[src/rtl/zreg_access.sv]
// Register-access sequencer: turns READ/WRITE/MOVE/SWAP commands into single-port
// register-file read/write cycles and returns one response per command.
//
// state | meaning
// IDLE  | ready for a command
// RDA   | read rd into temp A
// RDB   | read rs into temp B
// WRA   | write rd (immediate data or temp B)
// WRB   | write rs with temp A (second half of SWAP)
// RESP  | response held until consumer takes it
module zreg_access (
   input  logic       clk,
   input  logic       rst_n,
   input  logic       cmd_valid,
   output logic       cmd_ready,
   input  logic [1:0] cmd_op,
   input  logic [1:0] cmd_rd,
   input  logic [1:0] cmd_rs,
   input  logic [7:0] cmd_data,
   output logic       rsp_valid,
   input  logic       rsp_ready,
   output logic [7:0] rsp_data,
   output logic       rf_opcode,
   output logic [1:0] rf_sel,
   output logic [7:0] rf_wdata,
   input  logic [7:0] rf_rdata
);

   typedef enum logic [2:0] {
      IDLE = 3'd0,
      RDA  = 3'd1,
      RDB  = 3'd2,
      WRA  = 3'd3,
      WRB  = 3'd4,
      RESP = 3'd5
   } state_t;

   localparam logic [1:0] OP_READ  = 2'b00;
   localparam logic [1:0] OP_WRITE = 2'b01;
   localparam logic [1:0] OP_MOVE  = 2'b10;
   localparam logic [1:0] OP_SWAP  = 2'b11;

   state_t     state_q, state_d;
   logic [1:0] op_q, op_d;
   logic [1:0] rd_q, rd_d;
   logic [1:0] rs_q, rs_d;
   logic [7:0] data_q, data_d;
   logic [7:0] temp_a_q, temp_a_d;
   logic [7:0] temp_b_q, temp_b_d;
   logic       cmd_ready_q, cmd_ready_d;
   logic       rsp_valid_q, rsp_valid_d;
   logic [7:0] rsp_data_q, rsp_data_d;
   logic       rf_opcode_q, rf_opcode_d;
   logic [1:0] rf_sel_q, rf_sel_d;
   logic [7:0] rf_wdata_q, rf_wdata_d;

   // Outputs for a state are computed on the edge that enters it, so every
   // register-file control is a flop output during its access cycle.
   always_comb begin
      state_d     = state_q;
      op_d        = op_q;
      rd_d        = rd_q;
      rs_d        = rs_q;
      data_d      = data_q;
      temp_a_d    = temp_a_q;
      temp_b_d    = temp_b_q;
      cmd_ready_d = cmd_ready_q;
      rsp_valid_d = rsp_valid_q;
      rsp_data_d  = rsp_data_q;
      rf_opcode_d = 1'b0;
      rf_sel_d    = rf_sel_q;
      rf_wdata_d  = rf_wdata_q;
      case (state_q)
         IDLE: begin
            if (cmd_valid && cmd_ready_q) begin
               op_d        = cmd_op;
               rd_d        = cmd_rd;
               rs_d        = cmd_rs;
               data_d      = cmd_data;
               cmd_ready_d = 1'b0;
               case (cmd_op)
                  OP_WRITE: begin
                     state_d     = WRA;
                     rf_opcode_d = 1'b1;
                     rf_sel_d    = cmd_rd;
                     rf_wdata_d  = cmd_data;
                  end
                  OP_MOVE: begin
                     state_d  = RDB;
                     rf_sel_d = cmd_rs;
                  end
                  default: begin
                     state_d  = RDA;
                     rf_sel_d = cmd_rd;
                  end
               endcase
            end
         end
         RDA: begin
            temp_a_d = rf_rdata;
            if (op_q == OP_READ) begin
               state_d     = RESP;
               rsp_valid_d = 1'b1;
               rsp_data_d  = rf_rdata;
            end else begin
               state_d  = RDB;
               rf_sel_d = rs_q;
            end
         end
         RDB: begin
            temp_b_d    = rf_rdata;
            state_d     = WRA;
            rf_opcode_d = 1'b1;
            rf_sel_d    = rd_q;
            rf_wdata_d  = rf_rdata;
         end
         WRA: begin
            if (op_q == OP_SWAP) begin
               state_d     = WRB;
               rf_opcode_d = 1'b1;
               rf_sel_d    = rs_q;
               rf_wdata_d  = temp_a_q;
            end else begin
               state_d     = RESP;
               rsp_valid_d = 1'b1;
               rsp_data_d  = (op_q == OP_WRITE) ? data_q : temp_b_q;
            end
         end
         WRB: begin
            state_d     = RESP;
            rsp_valid_d = 1'b1;
            rsp_data_d  = temp_a_q;
         end
         RESP: begin
            if (rsp_ready) begin
               state_d     = IDLE;
               rsp_valid_d = 1'b0;
               cmd_ready_d = 1'b1;
            end
         end
         default: begin
            state_d     = IDLE;
            rsp_valid_d = 1'b0;
            cmd_ready_d = 1'b1;
         end
      endcase
   end

   always_ff @(posedge clk) begin
      if (!rst_n) begin
         state_q     <= IDLE;
         op_q        <= OP_READ;
         rd_q        <= 2'd0;
         rs_q        <= 2'd0;
         data_q      <= 8'd0;
         temp_a_q    <= 8'd0;
         temp_b_q    <= 8'd0;
         cmd_ready_q <= 1'b1;
         rsp_valid_q <= 1'b0;
         rsp_data_q  <= 8'd0;
         rf_opcode_q <= 1'b0;
         rf_sel_q    <= 2'd0;
         rf_wdata_q  <= 8'd0;
      end else begin
         state_q     <= state_d;
         op_q        <= op_d;
         rd_q        <= rd_d;
         rs_q        <= rs_d;
         data_q      <= data_d;
         temp_a_q    <= temp_a_d;
         temp_b_q    <= temp_b_d;
         cmd_ready_q <= cmd_ready_d;
         rsp_valid_q <= rsp_valid_d;
         rsp_data_q  <= rsp_data_d;
         rf_opcode_q <= rf_opcode_d;
         rf_sel_q    <= rf_sel_d;
         rf_wdata_q  <= rf_wdata_d;
      end
   end

   // Write strobe is gated by reset directly so an in-flight write dies immediately.
   assign rf_opcode = rf_opcode_q & rst_n;
   assign cmd_ready = cmd_ready_q;
   assign rsp_valid = rsp_valid_q;
   assign rsp_data  = rsp_data_q;
   assign rf_sel    = rf_sel_q;
   assign rf_wdata  = rf_wdata_q;

endmodule

[config.mk]
export PLATFORM = asap7
export DESIGN_NAME = zreg_access
export DESIGN_NICKNAME = d
export VERILOG_FILES = /design/src/rtl/zreg_access.sv
export SDC_FILE = /design/constraint.sdc
export NUM_CORES = 1
export LEC_CHECK = 0
export BUFFER_PORTS_ARGS = -buffer_cell BUFx4_ASAP7_75t_R
export CAP_MARGIN = 5
export CORE_ASPECT_RATIO = 0.7
export CORE_MARGIN = 1
export CORE_UTILIZATION = 58
export CORNER = BC
export CTS_CLUSTER_SIZE = 40
export DETAILED_ROUTE_END_ITERATION = 8
export PLACE_DENSITY = 0.94
export SLEW_MARGIN = 20
export SYNTH_ARGS = -nofsm -noshare
export SYNTH_HDL_FRONTEND = slang
export SYNTH_SLANG_ARGS = --single-unit
[constraint.sdc]
# times in ps, capacitances in fF
create_clock -name clk -period 230 [get_ports clk]
set_input_delay 34.5 -clock clk [delete_from_list [all_inputs] [get_ports clk]]
set_output_delay 34.5 -clock clk [all_outputs]
set_load 1 [all_outputs]
# ---- After elaboration in Yosys (flattened, before gate mapping)
# Cells that the tools add are included.
dict set report totals {
  register_bits 54
  latch_bits 0
  ram_bits 0
  romBits 0
  inputBits 26
  output_inout_bits 21
  word_cells 77
  n_memories 0
}
dict set report op_classes {
  addsub 0
  multipliers 0
  n_div 0
  magnitude_cmp 0
  eq_ne 16
  shift 0
  muxes 30
  bitwise 3
  reduce_logical 15
}
# cell n
set op_table {}
lappend op_table {{8-bit 2-to-1 mux} 6}
lappend op_table {{8-bit case mux with 3 select lines} 2}
lappend op_table {{3-bit case mux with 6 select lines} 1}
lappend op_table {{2-bit != test (second input constant)} 6}
lappend op_table {{4-bit AND reduction} 3}
lappend op_table {{1-bit 2-to-1 mux} 9}
lappend op_table {{3-bit 2-to-1 mux} 3}
lappend op_table {{2-bit 2-to-1 mux} 4}
lappend op_table {{2-bit case mux with 4 select lines} 1}
lappend op_table {{3-bit by 2-bit equality test with 1-bit output (second input constant)} 2}
lappend op_table {{3-bit equality test (second input constant)} 2}
lappend op_table {{1-bit case mux with 3 select lines} 2}
lappend op_table {{3-bit AND reduction} 2}
lappend op_table {{3-bit nonzero test} 2}
lappend op_table {{1-bit case mux with 5 select lines} 1}
lappend op_table {{2-bit by 1-bit equality test with 1-bit output (second input constant)} 2}
lappend op_table {{2-bit equality test (second input constant)} 2}
lappend op_table {{2-bit case mux with 2 select lines} 1}
lappend op_table {{2-bit AND reduction} 2}
lappend op_table {{4-bit nonzero test} 1}
lappend op_table {{4-bit OR reduction} 1}
lappend op_table {{3-bit by 1-bit equality test with 1-bit output (second input constant)} 1}
lappend op_table {{3-bit logical NOT} 1}
lappend op_table {{2-bit logical NOT} 1}
lappend op_table {{5 further kinds} 6}

# ---- Depth between registers and ports, before layout
# Gate-level depths: netlist of the first run.
dict set report depth {
  ltp_word 4
  depth_mapped 8
  depth_no_buf 5
}

# ---- Least setup slack after synthesis of the first run
# No wires, ideal clock.
dict set report synth_timing {
  path_kind {flip-flop to flip-flop}
  from {register state_q[0]}
  to {register rs_q[0]}
  setup_time_ps 15.2
  arrival_time_ps 173.8
  t_required_ps 214.8
  slack_ps 41.0
  path_stages_with_launch 7
  path_buffers 2
  synth_period_minus_slack_ps 189.0
  path_cell_list {DFFHQNx1 > BUFx6f > AND4x1 > NAND2x2 > BUFx4f > NAND2x1 > OA211x2}
}
dict set report synth_between {
  elab_chain_cells 2
}
# item line
set synth_lines {}
lappend synth_lines {{start: declaration} 43} ;# state_t state_q, state_d;
lappend synth_lines {{start signal: assignment} 165} ;# state_q <= state_d;
lappend synth_lines {{3-bit logical NOT} 73} ;# case (state_q)
lappend synth_lines {{2-bit AND reduction (no line)} -}
lappend synth_lines {{end signal: assignment} 168} ;# rs_q <= rs_d;
lappend synth_lines {{end: declaration} 46} ;# logic [1:0] rs_q, rs_d;
# No other way between the ends.
# A chain may end at the register's enable or synchronous reset.

# ---- Worst setup path in the final report of the first run
dict set report layout_timing {
  from {register state_q[0]}
  to {register rf_wdata_q[1] (netlist: rf_wdata[1])}
}
dict set report layout_between {
  elab_chain_cells 3
  elab_cells_between_ends 9
  classes_between {eq/ne: 5; mux: 1; reduce/logical: 3}
}
# item line
set layout_lines {}
lappend layout_lines {{3-bit by 2-bit equality test with 1-bit output or 3-bit logical NOT (tied branches)} 73}
lappend layout_lines {{2-bit != test (no line), or another cell as far along} -}
lappend layout_lines {{4-bit AND reduction (no line)} -}
lappend layout_lines {{end signal: assignment} 177} ;# rf_wdata_q <= rf_wdata_d;
lappend layout_lines {{end: declaration} 55} ;# logic [7:0] rf_wdata_q, rf_wdata_d;
# Several ways; a longest one is shown, not always the timed one.

==> impl_metrics.ini, run 1 <==
[outcome]
outcome = completed

[drt]
drtPass1Iterations = 3
drt-initial-drc-count = 121
wire_per_inst_um = 1.99
viasPerCell = 7.54
antenna_left = 0
wl_m2_um = 350
wl_um = 835
wl_m4_um = 123
vias = 3168
wl_m3_um = 341
remaining_drc_errors = 0

[pwr]
p_leak_uw = 0.0290
vdd_drop_max_uv = 13400
power.density_nw_per_um2 = 40900

[synth]
syn_avg_cell_area_um2 = 0.130
ys_seq_area_share_pct = 37.1
netlist_area_um2 = 42.4
synthCells = 327
synthTopCellsByArea = DFFHQNx1, OA211x2, NAND2x1
synth_cell_types = 33
yosys_warnings = 1
synth_top_cell_by_area = DFFHQNx1
synth_fp_nets = 353
synthDominantCellAreaShare_pct = 37.1
ys_ff_latch = 54

[worst_hold_path]
hold_path.class = input pin to register
worstHoldPathCells = 2
hold_start = cmd_rs[1]
min_to = rs_q[1]$_SDFFE_PN0P_

[clock_network]
cts-root-buf = BUFx2
clk_latency_ps = 43
cts_tree = built
cts.sinks = 54
cts_resized = 0
post_cts.repair.setup_buffers = 0
cts-buffers-inserted = 5
cts_htree_levels = 2
cts_hold_buf = 0
cts_buffer_depth = 2
clk_pin_slew_ps = 36

[floorplanning]
core_um2 = 71.3
die_h_um = 9.15
io_pins = 47
die_x_um = 12.2
die_area_um2 = 112
start_util_pct = 59.5
row_count = 26

[critical_path]
crit_fanout = 17
worst-endpoint-required_ps = 265
r2r_slack_ps = 19
rr_worst_depth = 6
r2r-start = state_q[0]$_SDFFE_PN0P_
crit_start = state_q[0]$_SDFFE_PN0P_
cp.arrival_ps = 246
worstPathCellList = BUFx3, NAND2x2, OR5x1, OA21x2, NAND2x1, OA211x2
cpPeakStageDelay_ps = 60
worstSetupStartpointType = register
r2r-end = rf_wdata[1]$_SDFFE_PN0P_
slowest_stage = DFFHQNx1
path_class = register to register
cp-end-kind = register

[final_layout]
mostFrequentLayoutCell = NAND2x1
fin_cells = 420
diodes = 0
drive_gt1_share_pct = 39.7
layout_common_cells = NAND2x1, OA211x2, DFFHQNx1
area_delta_synth_final_pct = 12.6
nets = 393

[grt]
grt.overflow.total = 0
grt_max_degree = 50
grt_pass1_vias = 2745
grtUsageTotal_pct = 9.11
grt_pass1_wl_um = 1350

[timing]
slew_headroom_pct = 69.5
finalHoldViolCount = 0
finClkSkew_ps = 4.44
setup_viol = 0
tightest_slew_ps = 97.5
grt_setup_unrepaired = no
period_share_pct = 91.7
fmax_ghz = 4.74
period_minus_slack_ps = 211
slew_violations = 0
finalSetupTns_ps = 0

[placement]
dpl.hpwl_um = 622
globalplace.congestion = 0.565
portBuffers = 46
post-place-cells = 412

[flow_run]
max-cap-violations = 0
[logic make-up (layout without fill, tap and decap cells)]
group | count (synthesis) | count (layout) | share of synthesized area (%)
compound gates | 114 | 114 | 31.6
xor+xnor | 1 | 1 | 0.378
fa+ha+maj | 1 | 1 | 0.309
buf+inv | 61 | 102 | 9.80
flops | 54 | 54 | 37.1
simple gates | 96 | 96 | 20.8
[registers in the layout (all words and copies together) (netlist names), 2 cells and up]
register and count:
rs_q 2, rf_sel 2, state_q 3, rsp_data 8, temp_b_q 8, rf_wdata 8
op_q 2, temp_a_q 8, rd_q 2, data_q 8
[report_power, final]
part	internal (uW)	switching, uW
combinational	539	515
clock	43.4	113
sequential	605	140
total	1190	768
[metrics by stage]
stage | hold slack (ps) | utilization (%) | instance area, um^2 | total power (uW) | setup slack (ps)
floorplan | 40.7 | - | 42.4 | 1650 | 41.0
global placement | 43.5 | 66.2 | 47.2 | 1790 | 29.1
detailed placement | 43.4 | 66.2 | 47.2 | 1800 | 24.4
CTS | 14.2 | 67.0 | 47.8 | 1950 | 21.8
global route | 12.6 | 67.0 | 47.8 | 2020 | 11.7
finish | 13.6 | 67.0 | 47.8 | 1960 | 19.0
[critical path: cells and delay by family, from the launching register on]
kind                   cells  cell delay (ps)
DFF                        1               60
and+or+nand+nor            3               58
AOI/OAI and AO/OA          2               51
buffers and inverters      1               28
[layer usage]
metal	vias up	GRT usage [%]	share of wire (%)
M7	-	0	0
M6	0	0	0
M5	0	2.10	2.3
M4	30	3.15	15
M3	277	14.7	41
M2	1629	24.9	42
M1	1232	-	-
[cell type report]
cell class | instances | area [um^2]
fill | 371 | 23.5
clock buffer | 7 | 0.510
sequential | 54 | 15.7
multi-input combinational | 212 | 22.5
tap | 52 | 1.52
timing repair buffer | 58 | 5.74
clock inverter | 1 | 0.0729
inverter | 36 | 1.66
[cell usage after synthesis]
master / number
AND2x2: 2
AND3x1: 12
AND4x1: 3
AO21x1: 23
AO221x1: 9
AO22x1: 1
AO32x1: 1
AOI211x1: 7
AOI21x1: 4
AOI221x1: 1
BUFx12f: 1
BUFx2: 15
BUFx3: 2
BUFx4f: 2
BUFx6f: 5
DFFHQNx1: 54
INVx1: 32
INVx2: 3
INVx4: 1
MAJx2: 1
NAND2x1: 61
NAND2x2: 5
NOR2x1: 5
NOR2x2: 1
OA211x2: 55
OA21x2: 9
OA33x2: 1
OAI22x1: 3
OR2x2: 1
OR3x1: 4
OR4x1: 1
OR5x1: 1
XNOR2x2: 1
[worst max-delay path by stage]
stage / slack, ps / depth (start not counted) / endpoint
floorplan: 41 / 6 / rs_q[0]$_SDFFE_PN0P_
global placement: 29 / 6 / rf_wdata[0]$_SDFFE_PN0P_
detailed placement: 24 / 6 / rf_wdata[1]$_SDFFE_PN0P_
CTS: 22 / 6 / rf_wdata[1]$_SDFFE_PN0P_
global route: 12 / 5 / data_q[5]$_SDFFE_PN0P_
finish: 19 / 6 / rf_wdata[1]$_SDFFE_PN0P_
(Power assumes the default switching activity.)
==> inputs of run 2 (changes only) <==
--- a/config.mk
+++ b/config.mk
@@ -13,6 +13,8 @@
 export CORNER = BC
 export CTS_CLUSTER_SIZE = 40
 export DETAILED_ROUTE_END_ITERATION = 8
+export GPL_ROUTABILITY_DRIVEN = 0
+export GPL_TIMING_DRIVEN = 0
 export PLACE_DENSITY = 0.94
 export SLEW_MARGIN = 20
 export SYNTH_ARGS = -nofsm -noshare
==> impl_metrics.ini, run 2 (same netlist as run 1, synthesis figures left out) <==
[grt]
grt_pass1_wl_um = 1460
grtUsageTotal_pct = 10.2
grt.overflow.total = 0
grt_max_degree = 17
grt_pass1_vias = 2968

[critical_path]
worstSetupStartpointType = register
cp_num_buf_inv = 2
cpPeakStageDelay_ps = 60
cp.arrival_ps = 242
crit_start = state_q[0]$_SDFFE_PN0P_
cp-end-kind = register
path_class = register to register
slowest_stage = DFFHQNx1
cp_top_family = simple AND/OR/NAND/NOR gates
crit_fanout = 10
r2r-start = state_q[0]$_SDFFE_PN0P_
worst-endpoint-required_ps = 265
worstPathCellList = BUFx6f, AND4x1, NAND2x2, BUFx4f, NAND2x1, OA211x2

[timing]
finClkSkew_ps = 4.48
finalSetupTns_ps = 0
period_minus_slack_ps = 207
period_share_pct = 89.9
finalHoldViolCount = 0
fmax_ghz = 4.83
slew_headroom_pct = 78.3
tightest_slew_ps = 69.3
setup_viol = 0
slew_violations = 0
grt_setup_unrepaired = no

[outcome]
outcome = completed

[drt]
remaining_drc_errors = 0
wire_per_inst_um = 2.15
wl_m2_um = 365
viasPerCell = 7.57
drtPass1Iterations = 4
wl_m4_um = 133
vias = 3276
antenna_left = 0
wl_um = 931
drt-initial-drc-count = 98
wl_m3_um = 408

[floorplanning]
die_h_um = 9.15
io_pins = 47
start_util_pct = 59.5
die_x_um = 12.2
core_um2 = 71.3
row_count = 26
die_area_um2 = 112

[final_layout]
layout_common_cells = NAND2x1, OA211x2, DFFHQNx1
fillerInstances = 395
nets = 406
mostFrequentLayoutCell = NAND2x1
utilization_pct = 69.8
diodes = 0
area_delta_synth_final_pct = 17.4
fin_cells = 433
drive_gt1_share_pct = 41.7

[clock_network]
cts_resized = 0
cts.sinks = 54
clk_pin_slew_ps = 37
clk_latency_ps = 44
cts-root-buf = BUFx2
cts-buffers-inserted = 5
cts_buffer_depth = 2
cts_hold_buf = 0
post_cts.repair.setup_buffers = 0
cts_htree_levels = 2
cts_tree = built

[pwr]
p_leak_uw = 0.0314
power.density_nw_per_um2 = 42400
vdd_drop_max_uv = 12300

[placement]
dpl.hpwl_um = 705
portBuffers = 46
post-place-cells = 425

[worst_hold_path]
hold_path.class = input pin to register
hold_start = cmd_rs[0]

[flow_run]
max-cap-violations = 0
==> run 2: final cells by class <==
cell class              instances  area, um^2  area share, %
plain buffers                  25        2.49           5.01
inverters                      36        1.66           3.34
clock buffers                   8        1.15           2.31
repair buffers                 46        4.69           9.43
well taps                      52        1.52           3.05
flip-flops and latches         54        15.7           31.6
multi-input cells             212        22.5           45.2
==> run 2: final timing paths <==
path | endpoint | slack (ps) | cells after the start
max | data_q[4]$_SDFFE_PN0P_ | 23 | 6
min reg2reg | rsp_data[6]$_SDFFE_PN0P_ | 46 | 1
min | rs_q[0]$_SDFFE_PN0P_ | 13 | 2
max reg2reg | data_q[4]$_SDFFE_PN0P_ | 23 | 6
==> run 2: where the power goes <==
group	leakage, uW	internal (uW)	switching, uW	total, uW
Combinational	0.0217	578	567	1140
Clock	0.000989	128	116	244
Sequential	0.00875	605	116	721
==> run 2: per-stage QoR <==
stage	area (um^2)	power, uW	hold WS [ps]	worst slack (ps)
final	49.8	2110	13.3	23.2
after global routing	49.8	2170	10.9	21.9
after CTS	49.8	2100	13.5	27.5
after detailed placement	48.6	1870	44.1	29.3
after global placement	48.6	1850	43.0	31.5
after floorplan	42.4	1650	40.7	41.0
==> run 2: per-layer routing <==
| layer | vias up | part of all wire (%) | global-route usage (%) |
|---|---|---|---|
| M4 | 34 | 14 | 3.36 |
| M7 | - | 0 | 0 |
| M2 | 1703 | 39 | 26.3 |
| M5 | 0 | 2.6 | 2.43 |
| M3 | 281 | 44 | 17.8 |
| M6 | 0 | 0 | 0 |
| M1 | 1258 | - | - |
